==> config.mk <==
export PLATFORM = ihp-sg13g2
export DESIGN_NAME = mem_bus_arbiter
export DESIGN_NICKNAME = d
export VERILOG_FILES = /design/src/rtl/mem_bus_arbiter.sv
export SDC_FILE = /design/constraint.sdc
export NUM_CORES = 1
export LEC_CHECK = 0
export ABC_AREA = 1
export ABC_CLOCK_PERIOD_IN_PS = 2120
export BUFFER_PORTS_ARGS = -buffer_cell sg13g2_buf_4
export CORE_MARGIN = 20
export CORE_UTILIZATION = 30
export DETAILED_ROUTE_END_ITERATION = 7
export GPL_ROUTABILITY_DRIVEN = 0
export PLACE_DENSITY = 0.76
export SLEW_MARGIN = 20
export SYNTH_ARGS = -nofsm -noshare
export SYNTH_HDL_FRONTEND = slang
export SYNTH_SLANG_ARGS = --single-unit
==> constraint.sdc <==
create_clock -name Clk -period 2.12 [get_ports Clk]
set_input_delay 0.424 -clock Clk [delete_from_list [all_inputs] [get_ports Clk]]
set_output_delay 0.424 -clock Clk [all_outputs]
set_load 0.03 [all_outputs]
==> src/rtl/mem_bus_arbiter.sv <==
// mem_bus_arbiter: shares one MFA/MFC 4-phase memory bus between instruction
// fetch (port 0) and data load/store (port 1) with round-robin on contention.
// Address, write data, READ_WRITE and WORD_BYTE are muxed to memory from the
// registered GRANT; MFC and read data are routed back to the owner.
// Optional feature: define BUS_TIMEOUT_EN to add a BUSY-cycle watchdog that
// completes a hung transfer with BUS_ERR set after TMO_CYC cycles.
module mem_bus_arbiter #(
  parameter int AW      = 32,
  parameter int DW      = 32,
  parameter int TMO_CYC = 255
) (
  input  logic            Clk,
  input  logic            Reset,
  input  logic [1:0]      MFA,
  input  logic [1:0]      READ_WRITE,
  input  logic [1:0]      WORD_BYTE,
  input  logic [2*AW-1:0] ADDR,
  input  logic [2*DW-1:0] WDATA,
  output logic [1:0]      MFC,
  output logic [DW-1:0]   RDATA,
  output logic [1:0]      GRANT,
  output logic            BUS_ERR,
  output logic            mem_mfa,
  output logic            mem_rw,
  output logic            mem_wb,
  output logic [AW-1:0]   mem_addr,
  output logic [DW-1:0]   mem_wdata,
  input  logic [DW-1:0]   mem_rdata,
  input  logic            mem_mfc
);

  typedef enum logic [1:0] {
    S_IDLE = 2'd0,
    S_BUSY = 2'd1,
    S_REL  = 2'd2
  } state_t;

  // The watchdog counter is 8 bits wide, so the limit must fit in it.
  if (TMO_CYC < 1 || TMO_CYC > 255) begin : g_tmo_range
    $error("mem_bus_arbiter: TMO_CYC must be in 1..255");
  end

  state_t        state_q;
  logic [1:0]    grant_q;
  logic [1:0]    mfc_q;
  logic          last_owner_q;
  logic [DW-1:0] rdata_q;
  logic          mem_mfa_q;

  logic          owner;
  logic [1:0]    owner_oh;
  logic          pick_d;

  // Owner index comes from the registered grant; idle (00) selects port 0.
  assign owner    = grant_q[1];
  assign owner_oh = owner ? 2'b10 : 2'b01;

  // Winner for the next grant: a lone requester wins, a tie goes to the
  // port that did not own the bus last.
  always_comb begin
    pick_d = MFA[1];
    if (MFA == 2'b11) begin
      pick_d = ~last_owner_q;
    end
  end

  // Bus muxes follow GRANT only, never the raw request lines.
  assign mem_addr  = owner ? ADDR[2*AW-1:AW]  : ADDR[AW-1:0];
  assign mem_wdata = owner ? WDATA[2*DW-1:DW] : WDATA[DW-1:0];
  assign mem_rw    = READ_WRITE[owner];
  assign mem_wb    = WORD_BYTE[owner];

  assign MFC     = mfc_q;
  assign GRANT   = grant_q;
  assign RDATA   = rdata_q;
  assign mem_mfa = mem_mfa_q;

`ifdef BUS_TIMEOUT_EN
  localparam logic [7:0] TMO_LAST = 8'(TMO_CYC - 1);

  logic [7:0] tmo_q;
  logic       bus_err_q;

  assign BUS_ERR = bus_err_q;
`else
  assign BUS_ERR = 1'b0;
`endif

  // Arbitration FSM: IDLE grants, BUSY waits for memory, RELEASE waits for
  // the owner and memory to both drop their handshake lines.
  always_ff @(posedge Clk or posedge Reset) begin
    if (Reset) begin
      state_q      <= S_IDLE;
      grant_q      <= 2'b00;
      mfc_q        <= 2'b00;
      last_owner_q <= 1'b1;
      rdata_q      <= '0;
      mem_mfa_q    <= 1'b0;
`ifdef BUS_TIMEOUT_EN
      tmo_q        <= 8'd0;
      bus_err_q    <= 1'b0;
`endif
    end else begin
      case (state_q)
        S_IDLE: begin
          if (|MFA) begin
            grant_q   <= pick_d ? 2'b10 : 2'b01;
            mem_mfa_q <= 1'b1;
            state_q   <= S_BUSY;
`ifdef BUS_TIMEOUT_EN
            tmo_q     <= 8'd0;
`endif
          end
        end
        S_BUSY: begin
`ifdef BUS_TIMEOUT_EN
          tmo_q <= tmo_q + 8'd1;
`endif
          if (mem_mfc) begin
            if (READ_WRITE[owner]) begin
              rdata_q <= mem_rdata;
            end
            mfc_q     <= owner_oh;
            mem_mfa_q <= 1'b0;
            state_q   <= S_REL;
          end
`ifdef BUS_TIMEOUT_EN
          else if (tmo_q == TMO_LAST) begin
            bus_err_q <= 1'b1;
            mfc_q     <= owner_oh;
            mem_mfa_q <= 1'b0;
            state_q   <= S_REL;
          end
`endif
        end
        S_REL: begin
          if (!MFA[owner] && !mem_mfc) begin
            mfc_q        <= 2'b00;
            last_owner_q <= owner;
            grant_q      <= 2'b00;
            state_q      <= S_IDLE;
`ifdef BUS_TIMEOUT_EN
            bus_err_q    <= 1'b0;
`endif
          end
        end
        default: begin
          grant_q   <= 2'b00;
          mfc_q     <= 2'b00;
          mem_mfa_q <= 1'b0;
          state_q   <= S_IDLE;
        end
      endcase
    end
  end

endmodule
After elaboration in Yosys (flattened, before gate mapping)
Cells that the tools add are included.
{"block": "totals", "reg_bits": 40, "elab_cells": 50, "input_bits": 169}
{"block": "op_classes", "bitwise": 4, "mux": 22, "order_cmp": 1, "eq_ne": 6, "reduce_logical": 11}
{"op": "two-way mux 32 bit", "count": 2}
{"op": "one-hot mux 2 bit (3 select lines)", "count": 3}
{"op": "AND reduction 3 bit", "count": 5}
{"op": "two-way mux 2 bit", "count": 7}
{"op": "two-way mux 1 bit", "count": 9}
{"op": "!= test 2 bit (second input constant)", "count": 3}
{"op": "equality test 2 bit (second input constant)", "count": 2}
{"op": "NOT 1 bit", "count": 4}
{"op": "one-hot mux 1 bit (3 select lines)", "count": 1}
{"op": "equality test 2 x 1 -> 1 bit (second input constant)", "count": 1}
{"op": "logical NOT 1 bit", "count": 2}
{"op": "logical NOT 2 bit", "count": 1}
{"op": "less-than comparator 1 x 2 -> 1 bit (second input constant)", "count": 1}
{"op": "AND reduction 2 bit", "count": 1}
{"op": "OR reduction 2 bit", "count": 1}
{"op": "logical AND 1 bit", "count": 1}

Logic depth before layout (Yosys ltp)
Gate-level depths: netlist (run 1).
{"block": "logic_depth", "word_depth": 6, "depth_mapped": 8, "ltp_nobuf": 7}

Worst setup path after synthesis (run 1)
Ideal clock, no wire load.
{"block": "synth_path", "path_kind": "reg-to-output", "start": "reg grant_q[1] (netlist: GRANT[1])", "end": "out mem_addr[29]", "slack_ps": 766, "stages_incl_launch_ff": 5, "t_required_ps": 1696, "t_arrival_ps": 930, "cell_sequence": "dfrbpq_1 > buf_8 > buf_2 > buf_2 > mux2_1"}
{"block": "synth_via", "elab_chain_len": 1}
{"item": "start, declared", "line": "44", "text": "logic [1:0] grant_q;"}
{"item": "start signal, assigned", "line": "107", "text": "grant_q <= pick_d ? 2'b10 : 2'b01;"}
{"item": "two-way mux 32 bit", "line": "68", "text": "assign mem_addr = owner ? ADDR[2*AW-1:AW] : ADDR[AW-1:0];"}
{"item": "end, declared", "line": "26", "text": "output logic [AW-1:0] mem_addr,"}
No other way between the ends.

Worst setup path after layout (run 1)
{"block": "layout_path", "start": "reg grant_q[1] (netlist: GRANT[1])", "end": "out mem_addr[7]"}
Same word-level chain as after synthesis.

==> results of run 1 <==
cells in the mapped netlist:
| cell type | n | area [um^2] |
|---|---|---|
| and3_1 | 1 | 12.7 |
| tielo | 1 | 7.26 |
| nand3_1 | 3 | 27.2 |
| buf_16 | 4 | 181 |
| nand2_2 | 1 | 10.9 |
| o21ai_1 | 35 | 318 |
| nand2b_1 | 2 | 18.1 |
| mux2_1 | 65 | 1180 |
| buf_8 | 4 | 94.3 |
| nand2_1 | 51 | 370 |
| buf_2 | 4 | 36.3 |
| nor2_1 | 3 | 21.8 |
| nor2b_1 | 2 | 18.1 |
| dfrbpq_1 | 40 | 1960 |
| nand4_1 | 2 | 21.8 |
| inv_1 | 42 | 229 |
| a21oi_1 | 3 | 27.2 |
| buf_1 | 4 | 29.0 |
kinds of logic (layout without fill, tap and decap cells):
group | count (synthesis) | after routing
multiplexers | 65 | 65
AND/OR/NAND/NOR | 65 | 65
buffers and inverters | 58 | 349
flip-flops | 40 | 40
AO/OA/AOI/OAI | 38 | 38
other | 1 | 1
critical path: cells and delay by family, from the launching register on:
kind / cells / cell delay (ns)
flops: 1 / 0.24
mux: 1 / 0.23
buf+inv: 4 / 0.66
worst max path at each step:
stage / from / end / slack, ns
after floorplan: GRANT[1] / mem_addr[29] / 0.77
after global placement: GRANT[1] / mem_wdata[1] / 0.65
after detailed placement: GRANT[1] / mem_addr[7] / 0.57
after CTS: GRANT[1] / mem_addr[7] / 0.32
after global routing: GRANT[1] / mem_addr[7] / 0.23
final: GRANT[1] / mem_addr[7] / 0.35
final cells by class:
cell class,instances,area [um^2]
Timing Repair Buffer,298,4130
Tie cell,1,7.26
Multi-Input combinational cell,168,2020
Clock buffer,9,131
Fill cell,739,5920
Inverter,42,229
Sequential cell,40,1960
stage by stage:
step	area (um^2)	instances	hold slack (ns)	util	setup WS, ns
after detailed placement	8350	549	0.284	0.580	0.574
final	8480	558	0.294	0.589	0.351
after floorplan	4560	267	0.280	-	0.766
after CTS	8480	558	0.297	0.589	0.322
after global routing	8480	558	0.305	0.589	0.233
after global placement	8350	549	0.280	0.580	0.652
cell usage in the layout (no fill, tap or decap):
master	instances
a21oi_1	3
and3_1	1
buf_1	27
buf_4	280
dfrbpq_1	40
inv_1	42
mux2_1	65
nand2_1	51
nand2_2	1
nand2b_1	2
nand3_1	3
nand4_1	2
nor2_1	3
nor2b_1	2
o21ai_1	35
tielo	1
registers in the layout (all words and copies together), names as in the netlist:
signal and count:
RDATA 32, GRANT 2, MFC 2, state_q 2
last_owner_q 1, mem_mfa 1
routing by layer:
metal | track usage | share of wire
Metal5 | 0 | 0.000059
Metal4 | 0 | 0.011
Metal2 | 0.218 | 0.55
Metal3 | 0.128 | 0.44
power by group:
part / switching (mW) / internal (mW)
combinational: 1.25 / 1.19
clock: 0.155 / 0.155
sequential: 0.130 / 1.48
==> results.yml, run 1 <==
critical_path:
  cp-end-kind: "output port"
  slowest_stage: "dfrbpq_1"
  crit_chain: "buf_1 > buf_1 > buf_1 > mux2_1 > buf_4"
  crit_path_max_fanout: 8
  worstReg2RegEnd: "RDATA[31]"
  r2r-start: "GRANT[1]"
  r2r_cells: 7
  slowest_delay_ns: 0.24
  cp_data_required_time_ns: 1.70
  worstPathArrival_ns: 1.35
  start_kind: "flip-flop"
  crit_top_cell: "buf_1"
  rrSetupSlack_ns: 0.80
  path_class: "flip-flop to output port"
clock_network:
  cts_root_buf: "buf_4"
  clk_pin_slew_ns: 0.04
  cts.sinks: 40
  cts_tree: "built"
  cts_buffer_depth: 2
  cts_resized: 0
  clk_latency_ns: 0.22
  htreeDepth: 3
  cts_made_buffers: 9
  hold_buffers: 0
  post-cts-setup-buffers: 0
die:
  die_y_um: 163
  ios: 273
  tap_cells: 0
  die_w_um: 163
  dieArea_mm2: 0.0267
  coreArea_mm2: 0.0144
  rows: 31
  start_util: 0.317
logic_synthesis:
  synth-compound-area-share: 0.0756
  synth_comb_area_leader: "multiplexers"
  postSynthCellCount: 267
  yosysSeqAreaShare: 0.430
  synth_area_per_cell_um2: 17.1
  synthXorXnorAreaFrac: 0
  postSynthRegisterBits: 40
  netlist-cell-type-count: 18
  synthMuxAreaShare: 0.259
  yosys_warnings: 1
  syn_area_mm2: 0.00456
  syn_nets: 436
  yosys.area_share.simple: 0.110
timing:
  maxSlewHeadroom: 0.905
  rsz0062_at_grt: "no"
  setup_tns_ns: 0
  slew_viol_final: 0
  max_freq_mhz: 565
  worstMarginPinSlew_ns: 0.238
  skew_ns: 0.00399
  fin_crit_ns: 1.77
  finalSetupViolCount: 0
  drv_fanout: 0
  timing.final.crit_share: 0.835
  finalHoldViolCount: 0
worst_hold_path:
  hp-class: "flip-flop to flip-flop"
  whs_endpoint: "mem_mfa"
  min_from: "mem_mfa"
  min_delay_path_depth: 2
routing:
  wl_um: 17100
  dr.pass1.iters: 4
  drc: 0
  wl_metal3_um: 7470
  wl_per_cell_um: 30.6
  wl_metal4_um: 193
  via_per_inst: 4.91
  num_vias: 2737
  drt_iter0_markers: 78
  drt-metal2-wl_um: 9420
  ant_nets: 0
status:
  status: "completed"
power_and_ir_drop:
  power.density_mw_per_mm2: 514
  ir_drop_mv: 6.57
  p_leak_nw: 461
  power_mw: 4.36
global_routing:
  grt_overflow: 0
  grt_max_degree: 9
  antenna_found_initial: 0
  grt_pass1_vias: 2898
  grt_usage: 0.0840
  grt_first_pass_wirelength_um: 23900
finish:
  drive_gt1_frac: 0.504
  nets: 729
  areaGrowthSynthToFinish_pct: 85.9
  diodes: 0
placed_design:
  port_buffers: 271
  dp_hpwl_um: 15800
run:
  maxCapViolations: 0
Note: power is estimated with default switching activity, not from simulation.
==> inputs of run 2 (changes only) <==
ABC_CLOCK_PERIOD_IN_PS = 1700   (was 2120)
clock period = 1.7 ns   (was 2.12 ns; I/O delays follow)
==> run 2 against run 1 <==
  * Die area unchanged
  * Design area up 0.66%
  * Count of clock-buffer cells in the layout unchanged
  * Register-to-register slack worse by 0.37 ns
  * Largest cell class unchanged
  * Largest power group unchanged
  * Highest routed layer is now Metal4
==> results.yml, run 2 (synthesis results as in run 1) <==
status:
  status: "completed"
clock_network:
  htreeDepth: 3
  cts_resized: 0
  cts_made_buffers: 9
  cts_root_buf: "buf_4"
  cts_tree: "built"
  cts.sinks: 40
  clk_latency_ns: 0.22
  clk_pin_slew_ns: 0.04
  cts_buffer_depth: 2
  hold_buffers: 0
  post-cts-setup-buffers: 0
die:
  start_util: 0.317
  die_y_um: 163
  die_w_um: 163
  rows: 31
  tap_cells: 0
  coreArea_mm2: 0.0144
  ios: 273
  dieArea_mm2: 0.0267
timing:
  finalSetupViolCount: 0
  drv_fanout: 0
  max_freq_mhz: 639
  timing.final.crit_share: 0.921
  fin_crit_ns: 1.57
  skew_ns: 0.00413
  slew_viol_final: 0
  setup_tns_ns: 0
  maxSlewHeadroom: 0.905
  hold_slack_ns: 0.287
  rsz0062_at_grt: "no"
  finalHoldViolCount: 0
  worstMarginPinSlew_ns: 0.237
finish:
  areaGrowthSynthToFinish_pct: 87.2
  drive_gt1_frac: 0.505
  final_cell_mix: "281 x buf_4, 65 x mux2_1, 51 x nand2_1"
  utilization: 0.593
  n_fill_cell: 750
  nets: 735
  final_area_mm2: 0.00854
  largest_reg_flops: 32
  final_common_cell: "buf_4"
  diodes: 0
global_routing:
  grt_pass1_vias: 2932
  grt_overflow: 0
  grt_usage: 0.0859
  antenna_found_initial: 0
  grt_first_pass_wirelength_um: 24200
  grt_max_degree: 9
power_and_ir_drop:
  power.density_mw_per_mm2: 638
  power_mw: 5.45
  p_leak_nw: 457
  ir_drop_mv: 12.1
critical_path:
  worstPathArrival_ns: 1.23
  cp_data_required_time_ns: 1.36
  crit_chain: "buf_2 > buf_1 > mux2_1 > buf_4"
  slowest_delay_ns: 0.25
  rrSetupSlack_ns: 0.43
  slowest_stage: "dfrbpq_1"
  path_class: "flip-flop to output port"
  start_kind: "flip-flop"
  crit_path_max_fanout: 8
  cp-end-kind: "output port"
routing:
  via_per_inst: 4.90
  wl_per_cell_um: 30.7
  ant_nets: 0
  drc: 0
  wl_um: 17300
  wl_metal3_um: 7750
  num_vias: 2761
  wl_metal4_um: 365
  dr.pass1.iters: 4
  drt-metal2-wl_um: 9180
  drt_iter0_markers: 79
run:
  maxCapViolations: 0
placed_design:
  dpl-instance-area_mm2: 0.00841
  port_buffers: 271
  dp_hpwl_um: 16000
worst_hold_path:
  hp-class: "input pin to flip-flop"
## run 2: cell count changes in the layout (fill, tap and decap cells not counted)
| cell | delta |
|---|---|
| buf_1 | +2 |
| buf_2 | +3 |
| buf_4 | +1 |
## run 2: worst max-delay path: cells and delay by family (launching register included)
kind,cells,cell delay (ns)
buffers and inverters,3,0.51
multiplexers,1,0.23
flip-flops,1,0.25
## run 2: worst paths after layout
check,endpoint,start,cells past startpoint
max,mem_wdata[13],GRANT[1],4
min,RDATA[16],mem_rdata[16],3
max reg2reg,GRANT[0],GRANT[1],9
min reg2reg,MFC[0],MFC[0],2
max in group asynchronous,RDATA[13],Reset,4
min in group asynchronous,state_q[0],Reset,2
## run 2: metrics by stage
stage / setup slack, ns / instances
finish: 0.135 / 564
global route: 0.0455 / 564
CTS: 0.104 / 564
detailed placement: 0.352 / 555
global placement: 0.402 / 555
floorplan: 0.430 / 267
## run 2: where the power goes
group | switching (mW) | internal, mW
clock | 0.196 | 0.194
sequential | 0.163 | 1.85
combinational | 1.55 | 1.50
total | 1.91 | 3.54
## run 2: metal layers
layer,track usage,share of wire
Metal2,0.216,0.53
Metal3,0.134,0.45
Metal4,0.00361,0.021
Metal5,0,0
## run 2: cell type report
class                   count  area (um^2)  area share
clock buffers               9          131      0.0153
tie cells                   1         7.26    0.000850
flip-flops and latches     40         1960       0.230
repair buffers            304         4190       0.490
inverters                  42          229      0.0268
multi-input cells         168         2020       0.237
==> inputs of run 3 (changes only) <==
BUFFER_PORTS_ARGS = not set   (was -buffer_cell sg13g2_buf_4)
DONT_BUFFER_PORTS = 1   (was not set)
PLACE_DENSITY = 0.55   (was 0.76)
==> run 3 against run 2 <==
  * Clock skew grew 0.00063 ns
  * Global-route usage shrank 2.3 points
  * Maximum frequency shrank 0.38%
  * Total power shrank 20%
  * Register-to-register slack lost 0.04 ns
  * Critical endpoint is now mem_addr[5]
==> results.yml, run 3 (synthesis results as in run 1) <==
placed_design:
  dp_hpwl_um: 11700
  port_buffers: 0
finish:
  multi_input_area_mm2: 0.00202
  drive_gt1_frac: 0.0586
  areaGrowthSynthToFinish_pct: 1.19
  largest_reg_flops: 32
  seq_area_mm2: 0.00196
  final_cell_mix: "65 x mux2_1, 51 x nand2_1, 42 x inv_1"
  final_common_cell: "mux2_1"
  nets: 461
  n_fill_cell: 956
  utilization: 0.321
  diodes: 0
global_routing:
  grt_usage: 0.0624
  use_metal4: 0
  grt-busiest-layer: "Metal2"
  grt_use_metal2: 0.163
  grt_pass1_vias: 1866
  grt.metal3_usage: 0.0946
  grt_overflow: 0
  grt_max_degree: 9
  antenna_found_initial: 0
  grt_first_pass_wirelength_um: 17600
die:
  ios: 273
  tap_cells: 0
  die_w_um: 163
  die_y_um: 163
  rows: 31
  dieArea_mm2: 0.0267
  start_util: 0.317
  coreArea_mm2: 0.0144
timing:
  finalHoldViolCount: 0
  drv_fanout: 0
  rsz0062_at_grt: "no"
  setup_tns_ns: 0
  skew_ns: 0.00475
  max_freq_mhz: 636
  finalSetupViolCount: 0
  fin_crit_ns: 1.57
  worstMarginPinSlew_ns: 0.231
  timing.final.crit_share: 0.924
  slew_viol_final: 0
  maxSlewHeadroom: 0.908
clock_network:
  htreeDepth: 3
  cts_resized: 0
  cts_root_buf: "buf_4"
  post-cts-setup-buffers: 0
  clk_latency_ns: 0.22
  cts.sinks: 40
  cts_buffer_depth: 2
  cts_made_buffers: 9
  cts_tree: "built"
  hold_buffers: 0
  clk_pin_slew_ns: 0.04
critical_path:
  crit_chain: "buf_8 > buf_8 > buf_1 > mux2_1"
  rrSetupSlack_ns: 0.39
  slowest_delay_ns: 0.30
  path_class: "flip-flop to output port"
  path_buf_inv: 3
  worstPathArrival_ns: 1.23
  slowest_stage: "mux2_1"
  start_kind: "flip-flop"
  cp-end-kind: "output port"
  crit_path_max_fanout: 8
  cp_data_required_time_ns: 1.36
  critical-path-top-delay-family: "buffers and inverters"
  crit_top_cell: "buf_8"
worst_hold_path:
  hp-class: "input pin to flip-flop"
routing:
  num_vias: 1854
  dr.pass1.iters: 4
  ant_nets: 0
  wl_per_cell_um: 44.7
  wl_um: 13000
  via_per_inst: 6.39
  drt_iter0_markers: 68
  drc: 0
power_and_ir_drop:
  power_mw: 4.37
  p_leak_nw: 631
  ir_drop_mv: 11.3
  power.density_mw_per_mm2: 946
status:
  status: "completed"
run:
  maxCapViolations: 0
## run 3: cell count changes in the layout (fill, tap and decap cells not counted), sizes merged
cell / change
buf: -274
## run 3: per-layer routing
metal	share of wire	routed length, um
Metal2	0.55	7190
Metal3	0.44	5690
Metal4	0.0068	88
Metal5	0	0
## run 3: cell type report
class / instances / share of cell area
timing repair buffer: 30 / 0.0574
multi-input combinational: 168 / 0.439
clock buffer: 9 / 0.0283
sequential: 40 / 0.425
tie: 1 / 0.00157
inverter: 42 / 0.0495
## run 3: path summary, 6_finish.rpt
path,startpoint,end,cells after the start
max,GRANT[1],mem_addr[5],4
min,mem_rdata[28],RDATA[28],2
max reg2reg,GRANT[1],RDATA[23],7
min reg2reg,last_owner_q,last_owner_q,2
max in group asynchronous,Reset,RDATA[13],3
min in group asynchronous,Reset,RDATA[27],1
## run 3: report_power, final
| part | switching [mW] | internal, mW | total (mW) |
|---|---|---|---|
| logic | 0.939 | 0.627 | 1.57 |
| registers | 0.553 | 1.85 | 2.41 |
| clock network | 0.199 | 0.194 | 0.394 |
## run 3: stage by stage
stage | worst slack [ns] | area [um^2] | std cells | hold WS [ns]
6_report | 0.129 | 4620 | 290 | 0.230
5_1_grt | 0.0156 | 4620 | 290 | 0.210
4_1_cts | 0.0231 | 4610 | 290 | 0.219
3_5_place_dp | 0.277 | 4480 | 281 | 0.311
3_3_place_gp | 0.312 | 4480 | 281 | 0.304
2_1_floorplan | 0.430 | 4560 | 267 | 0.280
